`config.mk`:
```
export PLATFORM = ihp-sg13g2
export DESIGN_NAME = alu_bist_ctrl
export DESIGN_NICKNAME = d
export VERILOG_FILES = /design/src/rtl/alu_pkg.sv /design/src/rtl/alu_bist_rom.sv /design/src/rtl/alu_bist_ctrl.sv
export SDC_FILE = /design/constraint.sdc
export NUM_CORES = 1
export LEC_CHECK = 0
export ABC_AREA = 1
export BUFFER_PORTS_ARGS = -buffer_cell sg13g2_buf_2
export CORE_MARGIN = 18
export CORE_UTILIZATION = 52
export CTS_CLUSTER_SIZE = 4
export DETAILED_ROUTE_END_ITERATION = 10
export GPL_TIMING_DRIVEN = 0
export PLACE_DENSITY = 0.95
export SLEW_MARGIN = 20
export SYNTH_ARGS = -nofsm -noshare
export SYNTH_HDL_FRONTEND = slang
export SYNTH_SLANG_ARGS = --single-unit
```
`constraint.sdc`:
```
create_clock -name clk -period 1.9 [get_ports clk]
set_input_delay 0.38 -clock clk [delete_from_list [all_inputs] [get_ports clk]]
set_output_delay 0.38 -clock clk [all_outputs]
set_load 0.02 [all_outputs]
```
`src/rtl/alu_pkg.sv`:
```
// Shared ALU opcodes, flag positions and self-test vector layout.
package alu_pkg;

  localparam int DATA_W = 32;
  localparam int OP_W   = 3;
  localparam int FLAG_W = 4;
  localparam int IDX_W  = 3;

  localparam logic [OP_W-1:0] OP_ADD = 3'b000;
  localparam logic [OP_W-1:0] OP_SUB = 3'b001;
  localparam logic [OP_W-1:0] OP_AND = 3'b010;
  localparam logic [OP_W-1:0] OP_OR  = 3'b011;
  localparam logic [OP_W-1:0] OP_SLT = 3'b101;

  localparam int FLAG_N = 3;
  localparam int FLAG_Z = 2;
  localparam int FLAG_C = 1;
  localparam int FLAG_V = 0;

  typedef struct packed {
    logic [OP_W-1:0]   op;
    logic [DATA_W-1:0] a;
    logic [DATA_W-1:0] b;
    logic [DATA_W-1:0] exp_result;
    logic [FLAG_W-1:0] exp_flags;
    logic [FLAG_W-1:0] flag_mask;
  } vec_t;

  typedef enum logic [2:0] {
    S_IDLE,
    S_APPLY,
    S_WAIT,
    S_CHECK,
    S_DONE
  } bist_state_e;

  // Only flags selected by the mask take part in the comparison.
  function automatic logic vec_mismatch(
    input logic [DATA_W-1:0] result,
    input logic [FLAG_W-1:0] flags,
    input vec_t              v
  );
    return (result != v.exp_result) ||
           (((flags ^ v.exp_flags) & v.flag_mask) != '0);
  endfunction

endpackage

```
`src/rtl/alu_bist_rom.sv`:
```
// Fixed ALU self-test vector table, indexed combinationally.
module alu_bist_rom
  import alu_pkg::*;
(
  input  logic [IDX_W-1:0]  idx,
  output logic [OP_W-1:0]   op,
  output logic [DATA_W-1:0] a,
  output logic [DATA_W-1:0] b,
  output logic [DATA_W-1:0] exp_result,
  output logic [FLAG_W-1:0] exp_flags,
  output logic [FLAG_W-1:0] flag_mask
);

  vec_t v;

  always_comb begin
    v = '0;
    unique case (idx)
      3'd0: v = '{OP_ADD, 32'd5, 32'd7, 32'd12,
                  4'b0000, 4'b1111};
      3'd1: v = '{OP_SUB, 32'd10, 32'd3, 32'd7,
                  4'b0000, 4'b1101};
      3'd2: v = '{OP_AND, 32'hFF00FF00, 32'h0F0F0F0F,
                  32'h0F000F00, 4'b0000, 4'b0100};
      3'd3: v = '{OP_OR, 32'hFF00FF00, 32'h0F0F0F0F,
                  32'hFF0FFF0F, 4'b0000, 4'b0100};
      3'd4: v = '{OP_SLT, 32'hFFFFFFFB, 32'd10, 32'd1,
                  4'b0000, 4'b0100};
      3'd5: v = '{OP_SUB, 32'd10, 32'd10, 32'd0,
                  4'b0100, 4'b1101};
      3'd6: v = '{OP_ADD, 32'h7FFFFFFF, 32'd1,
                  32'h80000000, 4'b1001, 4'b1111};
      3'd7: v = '{OP_ADD, 32'hFFFFFFFF, 32'd1, 32'd0,
                  4'b0110, 4'b1111};
      default: v = '0;
    endcase
  end

  assign op         = v.op;
  assign a          = v.a;
  assign b          = v.b;
  assign exp_result = v.exp_result;
  assign exp_flags  = v.exp_flags;
  assign flag_mask  = v.flag_mask;

endmodule

```
`src/rtl/alu_bist_ctrl.sv`:
```
// ALU self-test sequencer: applies ROM vectors, checks results,
// and reports pass/fail, failure count and first failing index.
module alu_bist_ctrl
  import alu_pkg::*;
#(
  parameter int NUM_VECTORS = 8,
  parameter int ALU_LAT     = 0,
  parameter int FC_W        = 4
) (
  input  logic                clk,
  input  logic                rst,
  input  logic                start,
  output logic [DATA_W-1:0]   A,
  output logic [DATA_W-1:0]   B,
  output logic [OP_W-1:0]     ALUControl,
  input  logic [DATA_W-1:0]   Result,
  input  logic                OverFlow,
  input  logic                Carry,
  input  logic                Zero,
  input  logic                Negative,
  output logic                busy,
  output logic                done,
  output logic                pass,
  output logic [FC_W-1:0]     fail_count,
  output logic [IDX_W-1:0]    first_fail_idx
);

  localparam int WC_W = (ALU_LAT > 1) ? $clog2(ALU_LAT) : 1;
  localparam logic [WC_W-1:0] WC_LAST =
    WC_W'((ALU_LAT > 0) ? ALU_LAT - 1 : 0);
  localparam logic [IDX_W-1:0] IDX_LAST =
    IDX_W'(NUM_VECTORS - 1);

  bist_state_e       state_q;
  logic [IDX_W-1:0]  idx_q;
  logic [WC_W-1:0]   wcnt_q;
  logic [DATA_W-1:0] a_q;
  logic [DATA_W-1:0] b_q;
  logic [OP_W-1:0]   op_q;
  logic              busy_q;
  logic              done_q;
  logic              pass_q;
  logic [FC_W-1:0]   fc_q;
  logic [IDX_W-1:0]  ff_q;

  vec_t              rom_v;
  logic [FLAG_W-1:0] flags;
  logic              mismatch;

  alu_bist_rom u_rom (
    .idx        (idx_q),
    .op         (rom_v.op),
    .a          (rom_v.a),
    .b          (rom_v.b),
    .exp_result (rom_v.exp_result),
    .exp_flags  (rom_v.exp_flags),
    .flag_mask  (rom_v.flag_mask)
  );

  always_comb begin
    flags         = '0;
    flags[FLAG_N] = Negative;
    flags[FLAG_Z] = Zero;
    flags[FLAG_C] = Carry;
    flags[FLAG_V] = OverFlow;
    mismatch      = vec_mismatch(Result, flags, rom_v);
  end

  always_ff @(posedge clk or posedge rst) begin
    if (rst) begin
      state_q <= S_IDLE;
      idx_q   <= '0;
      wcnt_q  <= '0;
      a_q     <= '0;
      b_q     <= '0;
      op_q    <= '0;
      busy_q  <= 1'b0;
      done_q  <= 1'b0;
      pass_q  <= 1'b0;
      fc_q    <= '0;
      ff_q    <= '0;
    end else begin
      unique case (state_q)
        S_IDLE, S_DONE: begin
          if (start) begin
            idx_q   <= '0;
            fc_q    <= '0;
            ff_q    <= '0;
            done_q  <= 1'b0;
            pass_q  <= 1'b0;
            busy_q  <= 1'b1;
            state_q <= S_APPLY;
          end
        end
        S_APPLY: begin
          a_q     <= rom_v.a;
          b_q     <= rom_v.b;
          op_q    <= rom_v.op;
          wcnt_q  <= '0;
          state_q <= (ALU_LAT > 0) ? S_WAIT : S_CHECK;
        end
        S_WAIT: begin
          wcnt_q <= wcnt_q + WC_W'(1);
          if (wcnt_q == WC_LAST) state_q <= S_CHECK;
        end
        S_CHECK: begin
          if (mismatch) begin
            fc_q <= fc_q + FC_W'(1);
            if (fc_q == '0) ff_q <= idx_q;
          end
          // pass folds in this vector's outcome, not yet in fc_q
          if (idx_q == IDX_LAST) begin
            state_q <= S_DONE;
            busy_q  <= 1'b0;
            done_q  <= 1'b1;
            pass_q  <= (fc_q == '0) && !mismatch;
          end else begin
            idx_q   <= idx_q + IDX_W'(1);
            state_q <= S_APPLY;
          end
        end
        default: state_q <= S_IDLE;
      endcase
    end
  end

  assign A              = a_q;
  assign B              = b_q;
  assign ALUControl     = op_q;
  assign busy           = busy_q;
  assign done           = done_q;
  assign pass           = pass_q;
  assign fail_count     = fc_q;
  assign first_fail_idx = ff_q;

endmodule

```
==> After elaboration in Yosys (flattened, before gate mapping) <==
Memory sizes are Yosys's and may differ from the RTL's.
Index checks and enable logic that the tools add are counted.
{ "op_classes": {"n_addsub": 3, "n_eq_ne": 12, "muxes": 22, "n_bitwise": 2, "n_reduce_logical": 14} }
{ "ops": {"columns": ["cell", "count"], "rows": [
  ["!= test 32 bit", 1],
  ["2-to-1 mux 3 bit", 7],
  ["!= test 2 bit, second input constant", 6],
  ["case mux 3 bit (2 select lines)", 2],
  ["case mux 3 bit (4 select lines)", 1],
  ["AND reduction 3 bit", 3],
  ["2-to-1 mux 4 bit", 2],
  ["case mux 1 bit (2 select lines)", 4],
  ["case mux 4 bit (2 select lines)", 1],
  ["== test 3 x 2 -> 1 bit, second input constant", 2],
  ["== test 3 bit, second input constant", 2],
  ["2-to-1 mux 1 bit", 5],
  ["adder 4 x 1 -> 4 bit, second input constant", 1],
  ["AND 4 bit", 1],
  ["logical NOT 4 bit", 1],
  ["AND reduction 4 bit", 1],
  ["nonzero test 2 bit", 2],
  ["nonzero test 4 bit", 1],
  ["XOR 4 bit", 1],
  ["adder 3 x 1 -> 3 bit, second input constant", 1],
  ["== test 3 x 1 -> 1 bit, second input constant", 1],
  ["logical NOT 3 bit", 1],
  ["AND reduction 2 bit", 1],
  ["OR reduction 2 bit", 1],
  ["4 further kinds", 4]
]} }
{ "totals": {"reg_bits": 84, "mem_bits_ro": 656, "output_inout_bits": 77, "mem_count": 1} }
{ "mem_list": {"columns": ["memory", "depth", "word_bits", "read_ports", "rd_clocked_by_memory_dff", "wr", "line", "text"], "rows": [
  ["(name not given)", 8, 82, 1, 0, 0, "alu_bist_rom.sv:18", "unique case (idx)"]
]} }

==> Logic depth before layout (Yosys ltp) <==
Gate-level depths: netlist (run 1).
An unclocked memory read counts as a cell.
{ "depth": {"depth_word": 9, "depth_mapped": 13, "ltp_nobuf": 12} }

==> Hierarchy <==
A second synthesis (run 1) with hierarchy kept.
{ "unflattened": {"cells_unflattened": 444, "hier_area_um2": 7818.2} }
{ "by_module_without_submodules": {"columns": ["module", "instances", "cells_each", "area_each_um2", "seq_area_each_um2"], "rows": [
  ["alu_bist_ctrl", 1, 324, 6916.5, 4115.1],
  ["alu_bist_rom", 1, 120, 901.8, 0.0]
]} }

==> Worst setup path after synthesis (run 1) <==
No wires, ideal clock.
{ "synth_timing": {"kind": "input port to flip-flop", "start": "input port Result[20]", "end": "register fc_q[0] (netlist: fail_count[0])", "setup_ns": 0.129, "t_arrival_ns": 1.009, "setup_slack_ns": 0.762, "path_stages": 11, "n_path_buf": 0, "cell_sequence": "nor2_1 nand2_1 nor2_1 nand2_1 nor2b_1 nand2_1 nor2_2 nand2_2 nand2_2 nand2_1 o21ai_1"} }
{ "synth_via": {"elab_chain_cells": 4} }
{ "synth_rtl": {"columns": ["element", "line", "text"], "rows": [
  ["from (decl)", "alu_bist_ctrl.sv:16", "input logic [DATA_W-1:0] Result,"],
  ["!= test 32 bit", "alu_pkg.sv:43", "return (result != v.exp_result) ||"],
  ["logical OR 1 bit", "alu_pkg.sv:43", null],
  ["!= test 2 bit (no source line)", null, null],
  ["AND reduction 3 bit (no source line)", null, null],
  ["to (signal assigned)", "alu_bist_ctrl.sv:108", "fc_q <= fc_q + FC_W'(1);"],
  ["to (decl)", "alu_bist_ctrl.sv:43", "logic [FC_W-1:0] fc_q;"]
]} }
No other way between the ends.
A chain may end at the register's enable or synchronous reset.

==> Worst setup path in the final report (run 1) <==
{ "layout_timing": {"start": "register idx_q[0]", "end": "register fc_q[0] (netlist: fail_count[0])"} }
{ "layout_via": {"elab_chain_cells": 7, "word_cells_on_any_way": 8, "cone_classes": "eq/ne (2); bitwise (2); reduce/logical (3); memory (1)"} }
{ "layout_rtl": {"columns": ["element", "line", "text"], "rows": [
  ["from (decl)", "alu_bist_ctrl.sv:35", "logic [IDX_W-1:0] idx_q;"],
  ["from (signal assigned)", "alu_bist_ctrl.sv:118", "idx_q <= idx_q + IDX_W'(1);"],
  ["memory (8 x 82 bit) (*)", null, null],
  ["XOR 4 bit", "alu_pkg.sv:44", "(((flags ^ v.exp_flags) & v.flag_mask) != '0);"],
  ["AND 4 bit", "alu_pkg.sv:44", null],
  ["nonzero test 4 bit", "alu_pkg.sv:44", null],
  ["logical OR 1 bit (*)", "alu_pkg.sv:43", null],
  ["!= test 2 bit (no source line) (*)", null, null],
  ["AND reduction 3 bit (no source line) (*)", null, null]
]} }
Every way passes the cells marked *; elsewhere a longest branch is shown, timed or not.

==> flow_summary.json, run 1 <==
{
  "critPathRequiredTime_ps": 1980,
  "track_usage": 0.0884,
  "critPathLaunch": "idx_q[0]$_DFFE_PP0P_",
  "worstPathMaxFanout": 8,
  "die_h_um": 120,
  "dr.pass1.iters": 6,
  "crit_buf_inv": 4,
  "drv_cap": 0,
  "ant_nets": 0,
  "fp-row-count": 22,
  "numCtsBuffers": 9,
  "synth_top_area_share": 0.400,
  "cts_tree": "built",
  "slowest_stage": "dfrbpq_1",
  "nNetsFinal": 473,
  "wl_metal4_um": 343,
  "setup_viol": 0,
  "core_sq_um": 6950,
  "fp.dieW_um": 120,
  "synth.yosys.warnings": 1,
  "grt_pass1_vias": 2177,
  "n_antenna_cell": 0,
  "finClkSkew_ps": 8.86,
  "grt_pass1_wl_um": 14000,
  "critPathLaunchType": "flip-flop",
  "routabilityCongestion": 0.579,
  "place_inst": 423,
  "grt_start_max_net_pins": 9,
  "fin_crit_ps": 1620,
  "hp-start": "first_fail_idx[2]$_DFFE_PP0P_",
  "drv_fanout": 0,
  "ys_types": 29,
  "endpoint": "fail_count[0]$_DFFE_PP0P_",
  "syn-cell-area_sq_um": 3680,
  "drc": 0,
  "min_delay_path_depth": 2,
  "cts_resized": 0,
  "wl_metal3_um": 3850,
  "worst-setup-path-type": "flip-flop to flip-flop",
  "die_area_sq_um": 14400,
  "routedWlPerCell_um": 21.0,
  "fmax_mhz": 617,
  "worstMarginPinSlew_ps": 230,
  "numPortBuffers": 99,
  "clk_path_buf_depth": 2,
  "clk_latency_ps": 220,
  "fin_crit_sh": 0.852,
  "nFillCells": 339,
  "tap_cells": 0,
  "syn_avg_cell_area_sq_um": 12.5,
  "finalSetupTns_ps": 0,
  "irDropWorstVdd_v": 0.00521,
  "powerDensity_nw_per_um2": 674,
  "slew_headroom": 0.908,
  "drt_iter0_markers": 125,
  "reg2reg_depth": 14,
  "end_kind": "flip-flop",
  "seq_area_frac_synth": 0.400,
  "rsz0062_at_grt": "false",
  "syn2layout_area_growth_pct": 34.4,
  "root_buffer": "buf_4",
  "clk_pin_slew_ps": 40,
  "hold_violations": 0,
  "drv_slew": 0,
  "hold_path_class": "flip-flop to flip-flop",
  "route.vias.total": 2186,
  "viasPerCell": 5.04,
  "fin_util": 0.711,
  "io_pins": 116,
  "synth_seq_cells": 30,
  "ctsHoldBuffers": 0,
  "critical_path.top_delay_family": "simple AND/OR/NAND/NOR gates",
  "clock_sinks": 30,
  "drt-total-wl_um": 9120,
  "syn_inst": 293,
  "grt.overflow.total": 0,
  "hpwl_um": 7580,
  "drive_gt1_frac": 0.286,
  "r2r-start": "idx_q[0]$_DFFE_PP0P_",
  "p_leak_nw": 159,
  "arrival_ps": 1700,
  "htree_num_levels": 3,
  "r2r_slack_ps": 280,
  "yosysTopAreaCell": "dfrbpq_1",
  "cts_setup_buffers": 0,
  "antenna_found_initial": 0,
  "critPathMaxStageDelay_ps": 190,
  "worstReg2RegEnd": "fail_count[0]$_DFFE_PP0P_",
  "status": "completed",
  "initial_core_util": 0.529,
  "path_cells": "buf_8 > buf_1 > inv_4 > buf_1 > nand2_1 > nand2_1 > xnor2_1 > nor2_1 > nand2_1 > nor2_2 > nand2_2 > nand2_2 > nand2_1 > o21ai_1",
  "cp.depth": 14,
  "metal2Wirelength_um": 4920,
  "path_common_cell": "nand2_1",
  "synthTopCellsByArea": "dfrbpq_1 40%, buf_1 11%, nand2_1 10%",
  "instances_no_fill": 434
}
layer usage:
metal,vias to the layer above,part of all wire,track usage
Metal5,-,0,0
Metal4,0,0.038,0.00468
Metal3,63,0.42,0.134
Metal2,952,0.54,0.228
Metal1,1171,-,-
power by group:
| part | switching [mW] | internal (mW) |
|---|---|---|
| Combinational | 1.01 | 0.690 |
| Clock | 0.145 | 0.176 |
| Sequential | 0.0991 | 1.21 |
| Total | 1.26 | 2.07 |
how the worst min path moves through the flow:
stage / slack [ps] / endpoint
after floorplan: 270 / wcnt_q$_DFFE_PP0P_
after global placement: 280 / ALUControl[2]$_DFFE_PP0P_
after detailed placement: 280 / first_fail_idx[2]$_DFFE_PP0P_
after CTS: 300 / first_fail_idx[2]$_DFFE_PP0P_
after global routing: 310 / ALUControl[0]$_DFFE_PP0P_
final: 290 / first_fail_idx[2]$_DFFE_PP0P_
registers in the layout, summed over array words and instances (netlist names):
name and count:
busy 1, state_q 3, A 6, done 1
B 4, pass 1, idx_q 3, wcnt_q 1
ALUControl 3, first_fail_idx 3, fail_count 4
synth_stat cells, drive strengths merged:
cell	n
o21ai	14
buf	61
nor2	45
nor4	1
inv	26
nand4	4
mux2	2
dfrbpq	30
a21o	6
or2	1
a22oi	4
nor3	9
a21oi	9
nor2b	4
nand2	54
tielo	1
nand2b	6
nand3	13
xnor2	3
cell type report:
type,instances,area (sq um),share of cell area
sequential,30,1470,0.297
tie,16,116,0.0235
buffer,61,515,0.104
inverter,26,167,0.0338
clock inverter,2,10.9,0.00220
timing repair buffer,115,1010,0.205
multi-input combinational,175,1520,0.307
clock buffer,9,131,0.0264
worst min-delay path, stage by stage, from the launching register on:
cell      delay, ps
dfrbpq_1        180
nand2_1          40
nand2_1          40
logic make-up (layout without fill, tap and decap cells):
family	after synthesis	in the layout	share of synthesized area
mux	2	2	0.00987
other cells	1	16	0.00197
simple gates	137	137	0.302
flops	30	30	0.400
buf+inv	87	213	0.186
compound gates	33	33	0.0893
xor+xnor	3	3	0.0118
layout by cell type, fill, tap and decap left out, drive strengths merged:
cell type / Yosys / layout
buf: 61 / 185
nand2: 54 / 54
nor2: 45 / 45
dfrbpq: 30 / 30
inv: 26 / 28
tielo: 1 / 16
o21ai: 14 / 14
nand3: 13 / 13
a21oi: 9 / 9
nor3: 9 / 9
nand2b: 6 / 6
a21o: 6 / 6
a22oi: 4 / 4
nand4: 4 / 4
nor2b: 4 / 4
xnor2: 3 / 3
mux2: 2 / 2
nor4: 1 / 1
or2: 1 / 1
stage by stage:
stage	hold slack, ps	setup slack, ps	area [sq um]	power, mW
finish	295	280	4940	3.33
global route	314	66.8	4940	3.54
CTS	295	285	4940	3.34
detailed placement	283	329	4800	3.00
global placement	277	565	4680	2.90
floorplan	272	762	3780	2.36
Note: power is estimated with default switching activity, not from simulation.
==> run 2: changes to the inputs <==
--- a/config.mk
+++ b/config.mk
@@ -8,11 +8,11 @@
 export ABC_AREA = 1
 export BUFFER_PORTS_ARGS = -buffer_cell sg13g2_buf_2
 export CORE_MARGIN = 18
-export CORE_UTILIZATION = 52
+export CORE_UTILIZATION = 44
 export CTS_CLUSTER_SIZE = 4
 export DETAILED_ROUTE_END_ITERATION = 10
 export GPL_TIMING_DRIVEN = 0
-export PLACE_DENSITY = 0.95
+export PLACE_DENSITY = 0.87
 export SLEW_MARGIN = 20
 export SYNTH_ARGS = -nofsm -noshare
 export SYNTH_HDL_FRONTEND = slang
==> constraint.sdc (replaced) <==
create_clock -name clk -period 2 [get_ports clk]
set_input_delay 0.4 -clock clk [delete_from_list [all_inputs] [get_ports clk]]
set_output_delay 0.4 -clock clk [all_outputs]
set_load 0.02 [all_outputs]
==> flow_summary.json, run 2 (synthesis gave the netlist of run 1 again) <==
{
  "ctsHoldBuffers": 0,
  "path_common_cell": "nand2_1",
  "route.vias.total": 2060,
  "nFillCells": 454,
  "core_sq_um": 7890,
  "routabilityCongestion": 0.595,
  "numPortBuffers": 99,
  "reg2reg_depth": 15,
  "worstReg2RegEnd": "fail_count[1]$_DFFE_PP0P_",
  "largest_reg_flops": 6,
  "critPathRequiredTime_ps": 2090,
  "root_buffer": "buf_4",
  "routedWlPerCell_um": 20.6,
  "die_area_sq_um": 16200,
  "cts_tree": "built",
  "use_metal4": 0.000590,
  "cts_setup_buffers": 0,
  "clock_sinks": 30,
  "seq_area_sq_um": 1470,
  "dr.pass1.iters": 4,
  "arrival_ps": 1690,
  "end_kind": "flip-flop",
  "ant_nets": 0,
  "instances_no_fill": 434,
  "clk_latency_ps": 220,
  "totalPowerFinal_mw": 3.14,
  "hold_path_class": "flip-flop to flip-flop",
  "die_h_um": 127,
  "layout_common_cells": "100 x buf_2, 73 x buf_1, 52 x nand2_1, 42 x nor2_1, 30 x dfrbpq_1",
  "critPathMaxStageDelay_ps": 190,
  "metal2_usage": 0.197,
  "numCtsBuffers": 9,
  "final_area_sq_um": 4940,
  "worstPathMaxFanout": 8,
  "setup_viol": 0,
  "grt.overflow.total": 0,
  "r2r_slack_ps": 400,
  "worstMarginPinSlew_ps": 236,
  "place_inst": 423,
  "grt_pass1_vias": 2139,
  "slowest_stage": "dfrbpq_1",
  "finalSetupTns_ps": 0,
  "worst-setup-path-type": "flip-flop to flip-flop",
  "fp.dieW_um": 127,
  "drv_slew": 0,
  "drc": 0,
  "placed_cell_area_sq_um": 4800,
  "busiest_layer": "Metal2",
  "multi_input_area_sq_um": 1520,
  "nNetsFinal": 473,
  "rsz0062_at_grt": "false",
  "htree_num_levels": 3,
  "status": "completed",
  "track_usage": 0.0776,
  "powerDensity_nw_per_um2": 636,
  "hpwl_um": 7560,
  "min_to": "B[2]$_DFFE_PP0P_",
  "clk_path_buf_depth": 2,
  "critPathLaunchType": "flip-flop",
  "antenna_found_initial": 0,
  "fp-row-count": 23,
  "io_pins": 116,
  "viasPerCell": 4.75,
  "min_delay_path_depth": 2,
  "fin_crit_sh": 0.799,
  "initial_core_util": 0.466,
  "hp-start": "B[2]$_DFFE_PP0P_",
  "path_cells": "buf_8 > buf_1 > inv_4 > buf_1 > nor2_2 > inv_1 > a21oi_1 > nand2_1 > nor2b_1 > nand2_1 > nor2_2 > nand2_2 > nand2_2 > nand2_1 > o21ai_1",
  "irDropWorstVdd_v": 0.00497,
  "use_metal3": 0.122,
  "n_antenna_cell": 0,
  "drv_cap": 0,
  "fmax_mhz": 626,
  "drt_iter0_markers": 113,
  "drt-total-wl_um": 8950,
  "finClkSkew_ps": 3.22,
  "r2r-start": "idx_q[0]$_DFFE_PP0P_",
  "drv_fanout": 0,
  "drive_gt1_frac": 0.286,
  "hold_violations": 0,
  "clk_pin_slew_ps": 40,
  "tap_cells": 0,
  "grt_start_max_net_pins": 9,
  "grt_pass1_wl_um": 13600,
  "mostFrequentLayoutCell": "buf_2",
  "syn2layout_area_growth_pct": 34.4,
  "fin_crit_ps": 1600,
  "p_leak_nw": 207,
  "cts_resized": 0,
  "slew_headroom": 0.906
}
## run 2: cell counts in the layout (fill, tap and decap cells not counted)
No cell type changed its count.
## run 2: per-layer routing
metal | wire length, um | part of all wire | vias to the layer above
Metal5 | 0 | 0 | -
Metal4 | 163 | 0.018 | 0
Metal3 | 4000 | 0.45 | 34
Metal2 | 4790 | 0.54 | 864
Metal1 | - | - | 1162
## run 2: where the power goes
part | total, mW | internal (mW) | switching (mW)
clock network | 0.304 | 0.167 | 0.137
logic | 1.60 | 0.656 | 0.942
registers | 1.24 | 1.15 | 0.0951
total | 3.14 | 1.97 | 1.17
## run 2: layout make-up
type                            count  area share
Multi-Input combinational cell    175       0.307
Clock buffer                        9      0.0264
Clock inverter                      2     0.00220
Timing Repair Buffer              115       0.205
Sequential cell                    30       0.297
Inverter                           26      0.0338
Buffer                             61       0.104
Tie cell                           16      0.0235
## run 2: worst max-delay path, delay by kind of cell (launching register included)
family,cells,cell delay (ps)
buffers and inverters,5,520
and+or+nand+nor,8,640
AOI/OAI and AO/OA,2,120
DFF,1,190
## run 2: worst max-delay path by stage
stage / startpoint / end / slack [ps] / depth (start not counted)
3_3_place_gp: rst / ALUControl[1]$_DFFE_PP0P_ / 630 / 2
3_5_place_dp: idx_q[0]$_DFFE_PP0P_ / fail_count[0]$_DFFE_PP0P_ / 420 / 15
6_report: idx_q[0]$_DFFE_PP0P_ / fail_count[1]$_DFFE_PP0P_ / 400 / 15
4_1_cts: idx_q[0]$_DFFE_PP0P_ / fail_count[1]$_DFFE_PP0P_ / 410 / 15
5_1_grt: idx_q[0]$_DFFE_PP0P_ / first_fail_idx[0]$_DFFE_PP0P_ / 270 / 15
2_1_floorplan: Result[20] / fail_count[0]$_DFFE_PP0P_ / 840 / 11
## run 2: stage by stage
stage          utilization  hold WS, ps  setup WS (ps)
2_1_floorplan            -          272            842
3_3_place_gp         0.594          277            625
3_5_place_dp         0.608          278            424
4_1_cts              0.626          296            406
5_1_grt              0.626          309            271
6_report             0.626          293            402
==> run 3: changes to the inputs <==
--- a/config.mk
+++ b/config.mk
@@ -5,14 +5,14 @@
 export SDC_FILE = /design/constraint.sdc
 export NUM_CORES = 1
 export LEC_CHECK = 0
-export ABC_AREA = 1
+export ABC_AREA = 0
 export BUFFER_PORTS_ARGS = -buffer_cell sg13g2_buf_2
 export CORE_MARGIN = 18
-export CORE_UTILIZATION = 44
+export CORE_UTILIZATION = 42
 export CTS_CLUSTER_SIZE = 4
 export DETAILED_ROUTE_END_ITERATION = 10
 export GPL_TIMING_DRIVEN = 0
-export PLACE_DENSITY = 0.87
+export PLACE_DENSITY = 0.88
 export SLEW_MARGIN = 20
 export SYNTH_ARGS = -nofsm -noshare
 export SYNTH_HDL_FRONTEND = slang
==> constraint.sdc (replaced) <==
create_clock -name clk -period 1.4 [get_ports clk]
set_input_delay 0.28 -clock clk [delete_from_list [all_inputs] [get_ports clk]]
set_output_delay 0.28 -clock clk [all_outputs]
set_load 0.02 [all_outputs]
==> flow_summary.json, run 3 <==
{
  "syn_inst": 259,
  "cts_tree": "built",
  "drc": 0,
  "syn_avg_cell_area_sq_um": 13.4,
  "fp-row-count": 23,
  "synth_most_common_cell": "buf_1",
  "root_buffer": "buf_4",
  "final_area_sq_um": 4920,
  "end_kind": "flip-flop",
  "worst-setup-path-type": "flip-flop to flip-flop",
  "fin_crit_sh": 1.03,
  "grt_start_max_net_pins": 9,
  "largest_reg_flops": 6,
  "grt_pass1_wl_um": 13700,
  "clk_path_buf_depth": 2,
  "mostFrequentLayoutCell": "buf_2",
  "tap_cells": 0,
  "hold_violations": 0,
  "synth_top_area_share": 0.423,
  "routedWlPerCell_um": 23.0,
  "fmax_mhz": 695,
  "seq_area_frac_synth": 0.423,
  "nNetsFinal": 444,
  "multi_input_area_sq_um": 1460,
  "fin_util": 0.623,
  "core_sq_um": 7890,
  "wl_metal4_um": 338,
  "clk_latency_ps": 220,
  "arrival_ps": 1530,
  "clock_sinks": 30,
  "slowest_stage": "dfrbpq_2",
  "drive_gt1_frac": 0.338,
  "die_h_um": 127,
  "ant_nets": 0,
  "die_area_sq_um": 16100,
  "syn-cell-area_sq_um": 3480,
  "finClkSkew_ps": 2.47,
  "metal2Wirelength_um": 5160,
  "slew_headroom": 0.891,
  "viasPerCell": 5.32,
  "critPathRequiredTime_ps": 1490,
  "seq_area_sq_um": 1480,
  "powerDensity_nw_per_um2": 1010,
  "drv_cap": 0,
  "antenna_found_initial": 0,
  "yosysTopAreaCell": "dfrbpq_1",
  "syn2layout_area_growth_pct": 41.4,
  "htree_num_levels": 3,
  "violations": "setup timing",
  "nFillCells": 443,
  "route.vias.total": 2153,
  "path_cells": "buf_2 > buf_4 > o21ai_1 > nor4_2 > nand4_1 > buf_4 > buf_8 > and2_1 > buf_8 > o21ai_1",
  "layout_common_cells": "102 x buf_2, 75 x buf_1, 27 x o21ai_1, 24 x dfrbpq_1, 22 x inv_1",
  "track_usage": 0.0768,
  "hold_path_class": "primary input to flip-flop",
  "worstPathMaxFanout": 8,
  "n_antenna_cell": 0,
  "critPathMaxStageDelay_ps": 230,
  "drv_fanout": 0,
  "whs_ps": 282,
  "drt_iter0_markers": 115,
  "routabilityCongestion": 0.475,
  "numPortBuffers": 99,
  "io_pins": 116,
  "fp.dieW_um": 127,
  "synth_seq_cells": 30,
  "worstMarginPinSlew_ps": 274,
  "placed_cell_area_sq_um": 4610,
  "dr.pass1.iters": 4,
  "crit_buf_inv": 5,
  "ys_types": 31,
  "clk_pin_slew_ps": 40,
  "grt_pass1_vias": 2061,
  "ctsHoldBuffers": 0,
  "top_layer_used": "Metal4",
  "irDropWorstVdd_v": 0.00864,
  "rsz0062_at_grt": "true",
  "synth.yosys.warnings": 1,
  "status": "complete, but fails checks",
  "fin_crit_ps": 1440,
  "p_leak_nw": 210,
  "synth_common_cells": "59 x buf_1, 30 x dfrbpq_1, 27 x o21ai_1, 21 x inv_1, 18 x nor3_1",
  "grt.overflow.total": 0,
  "synthTopCellsByArea": "dfrbpq_1 42%, buf_1 12%, o21ai_1 7.0%",
  "setup_ws_ps": -39.5,
  "drv_slew": 0,
  "initial_core_util": 0.441,
  "hpwl_um": 7460,
  "wl_metal3_um": 3810,
  "critPathLaunchType": "flip-flop",
  "critical_path.top_delay_family": "buffers and inverters",
  "setup_viol": 8,
  "ys.flop_type": "dfrbpq_1",
  "numCtsBuffers": 9,
  "drt-total-wl_um": 9310
}
run 3: timing repair:
| action | 4_1_cts | 5_1_grt |
|---|---|---|
| cloned | 0 | 0 |
| endpoints found under the setup margin | 8 | 8 |
| pin swaps | 5 | 6 |
| resized for setup | 22 | 8 |
| setup buffers | 6 | 1 |
run 3: routing by layer:
metal   global-route usage  up-vias
Metal1                   -     1138
Metal2               0.205      939
Metal3               0.112       76
Metal4             0.00148        0
Metal5                   0        -
run 3: layout make-up:
class,count,area share
Buffer,61,0.0960
Clock buffer,9,0.0266
Clock inverter,2,0.00221
Inverter,21,0.0236
Multi-Input combinational cell,143,0.298
Sequential cell,30,0.301
Tie cell,16,0.0236
Timing Repair Buffer,123,0.229
run 3: per-stage QoR:
step / total power, mW / setup TNS (ps) / setup WS (ps) / std cells
finish: 4.97 / -235 / -39.5 / 405
global route: 5.29 / -1270 / -165 / 405
global placement: 4.26 / -761 / -115 / 373
CTS: 4.96 / -575 / -85.8 / 405
detailed placement: 4.41 / -2360 / -314 / 390
floorplan: 3.44 / 0 / 78.3 / 274
run 3: power by group:
part	switching [mW]	internal (mW)
clock	0.198	0.239
combinational	1.55	1.09
sequential	0.181	1.71
total	1.93	3.04
run 3: kinds of logic after synthesis:
| family | count (synthesis) | synth area share |
|---|---|---|
| compound gates | 55 | 0.158 |
| xor+xnor | 2 | 0.00835 |
| buf+inv | 85 | 0.176 |
| flops | 30 | 0.423 |
| mux | 1 | 0.00522 |
| other cells | 1 | 0.00209 |
| simple gates | 85 | 0.227 |
run 3: worst register-to-register path, stage by stage, from the launching register on:
cell and delay, ps:
dfrbpq_2 230, buf_2 110, buf_4 120, o21ai_1 90, nor4_2 160, nand4_1 160
buf_4 120, buf_8 70, and2_1 80, buf_8 90, o21ai_1 90
run 3: path summary, 6_finish.rpt:
kind	start	slack, ps	depth (start not counted)	to
min in group asynchronous	rst	410	3	B[3]$_DFFE_PP0P_
min	start	280	3	state_q[2]$_DFFE_PP0P_
max reg2reg	idx_q[0]$_DFFE_PP0P_	-40	10	fail_count[3]$_DFFE_PP0P_
max in group asynchronous	rst	690	4	pass$_DFFE_PP0P_
min reg2reg	B[3]$_DFFE_PP0P_	290	2	B[3]$_DFFE_PP0P_
max	idx_q[0]$_DFFE_PP0P_	-40	10	fail_count[3]$_DFFE_PP0P_
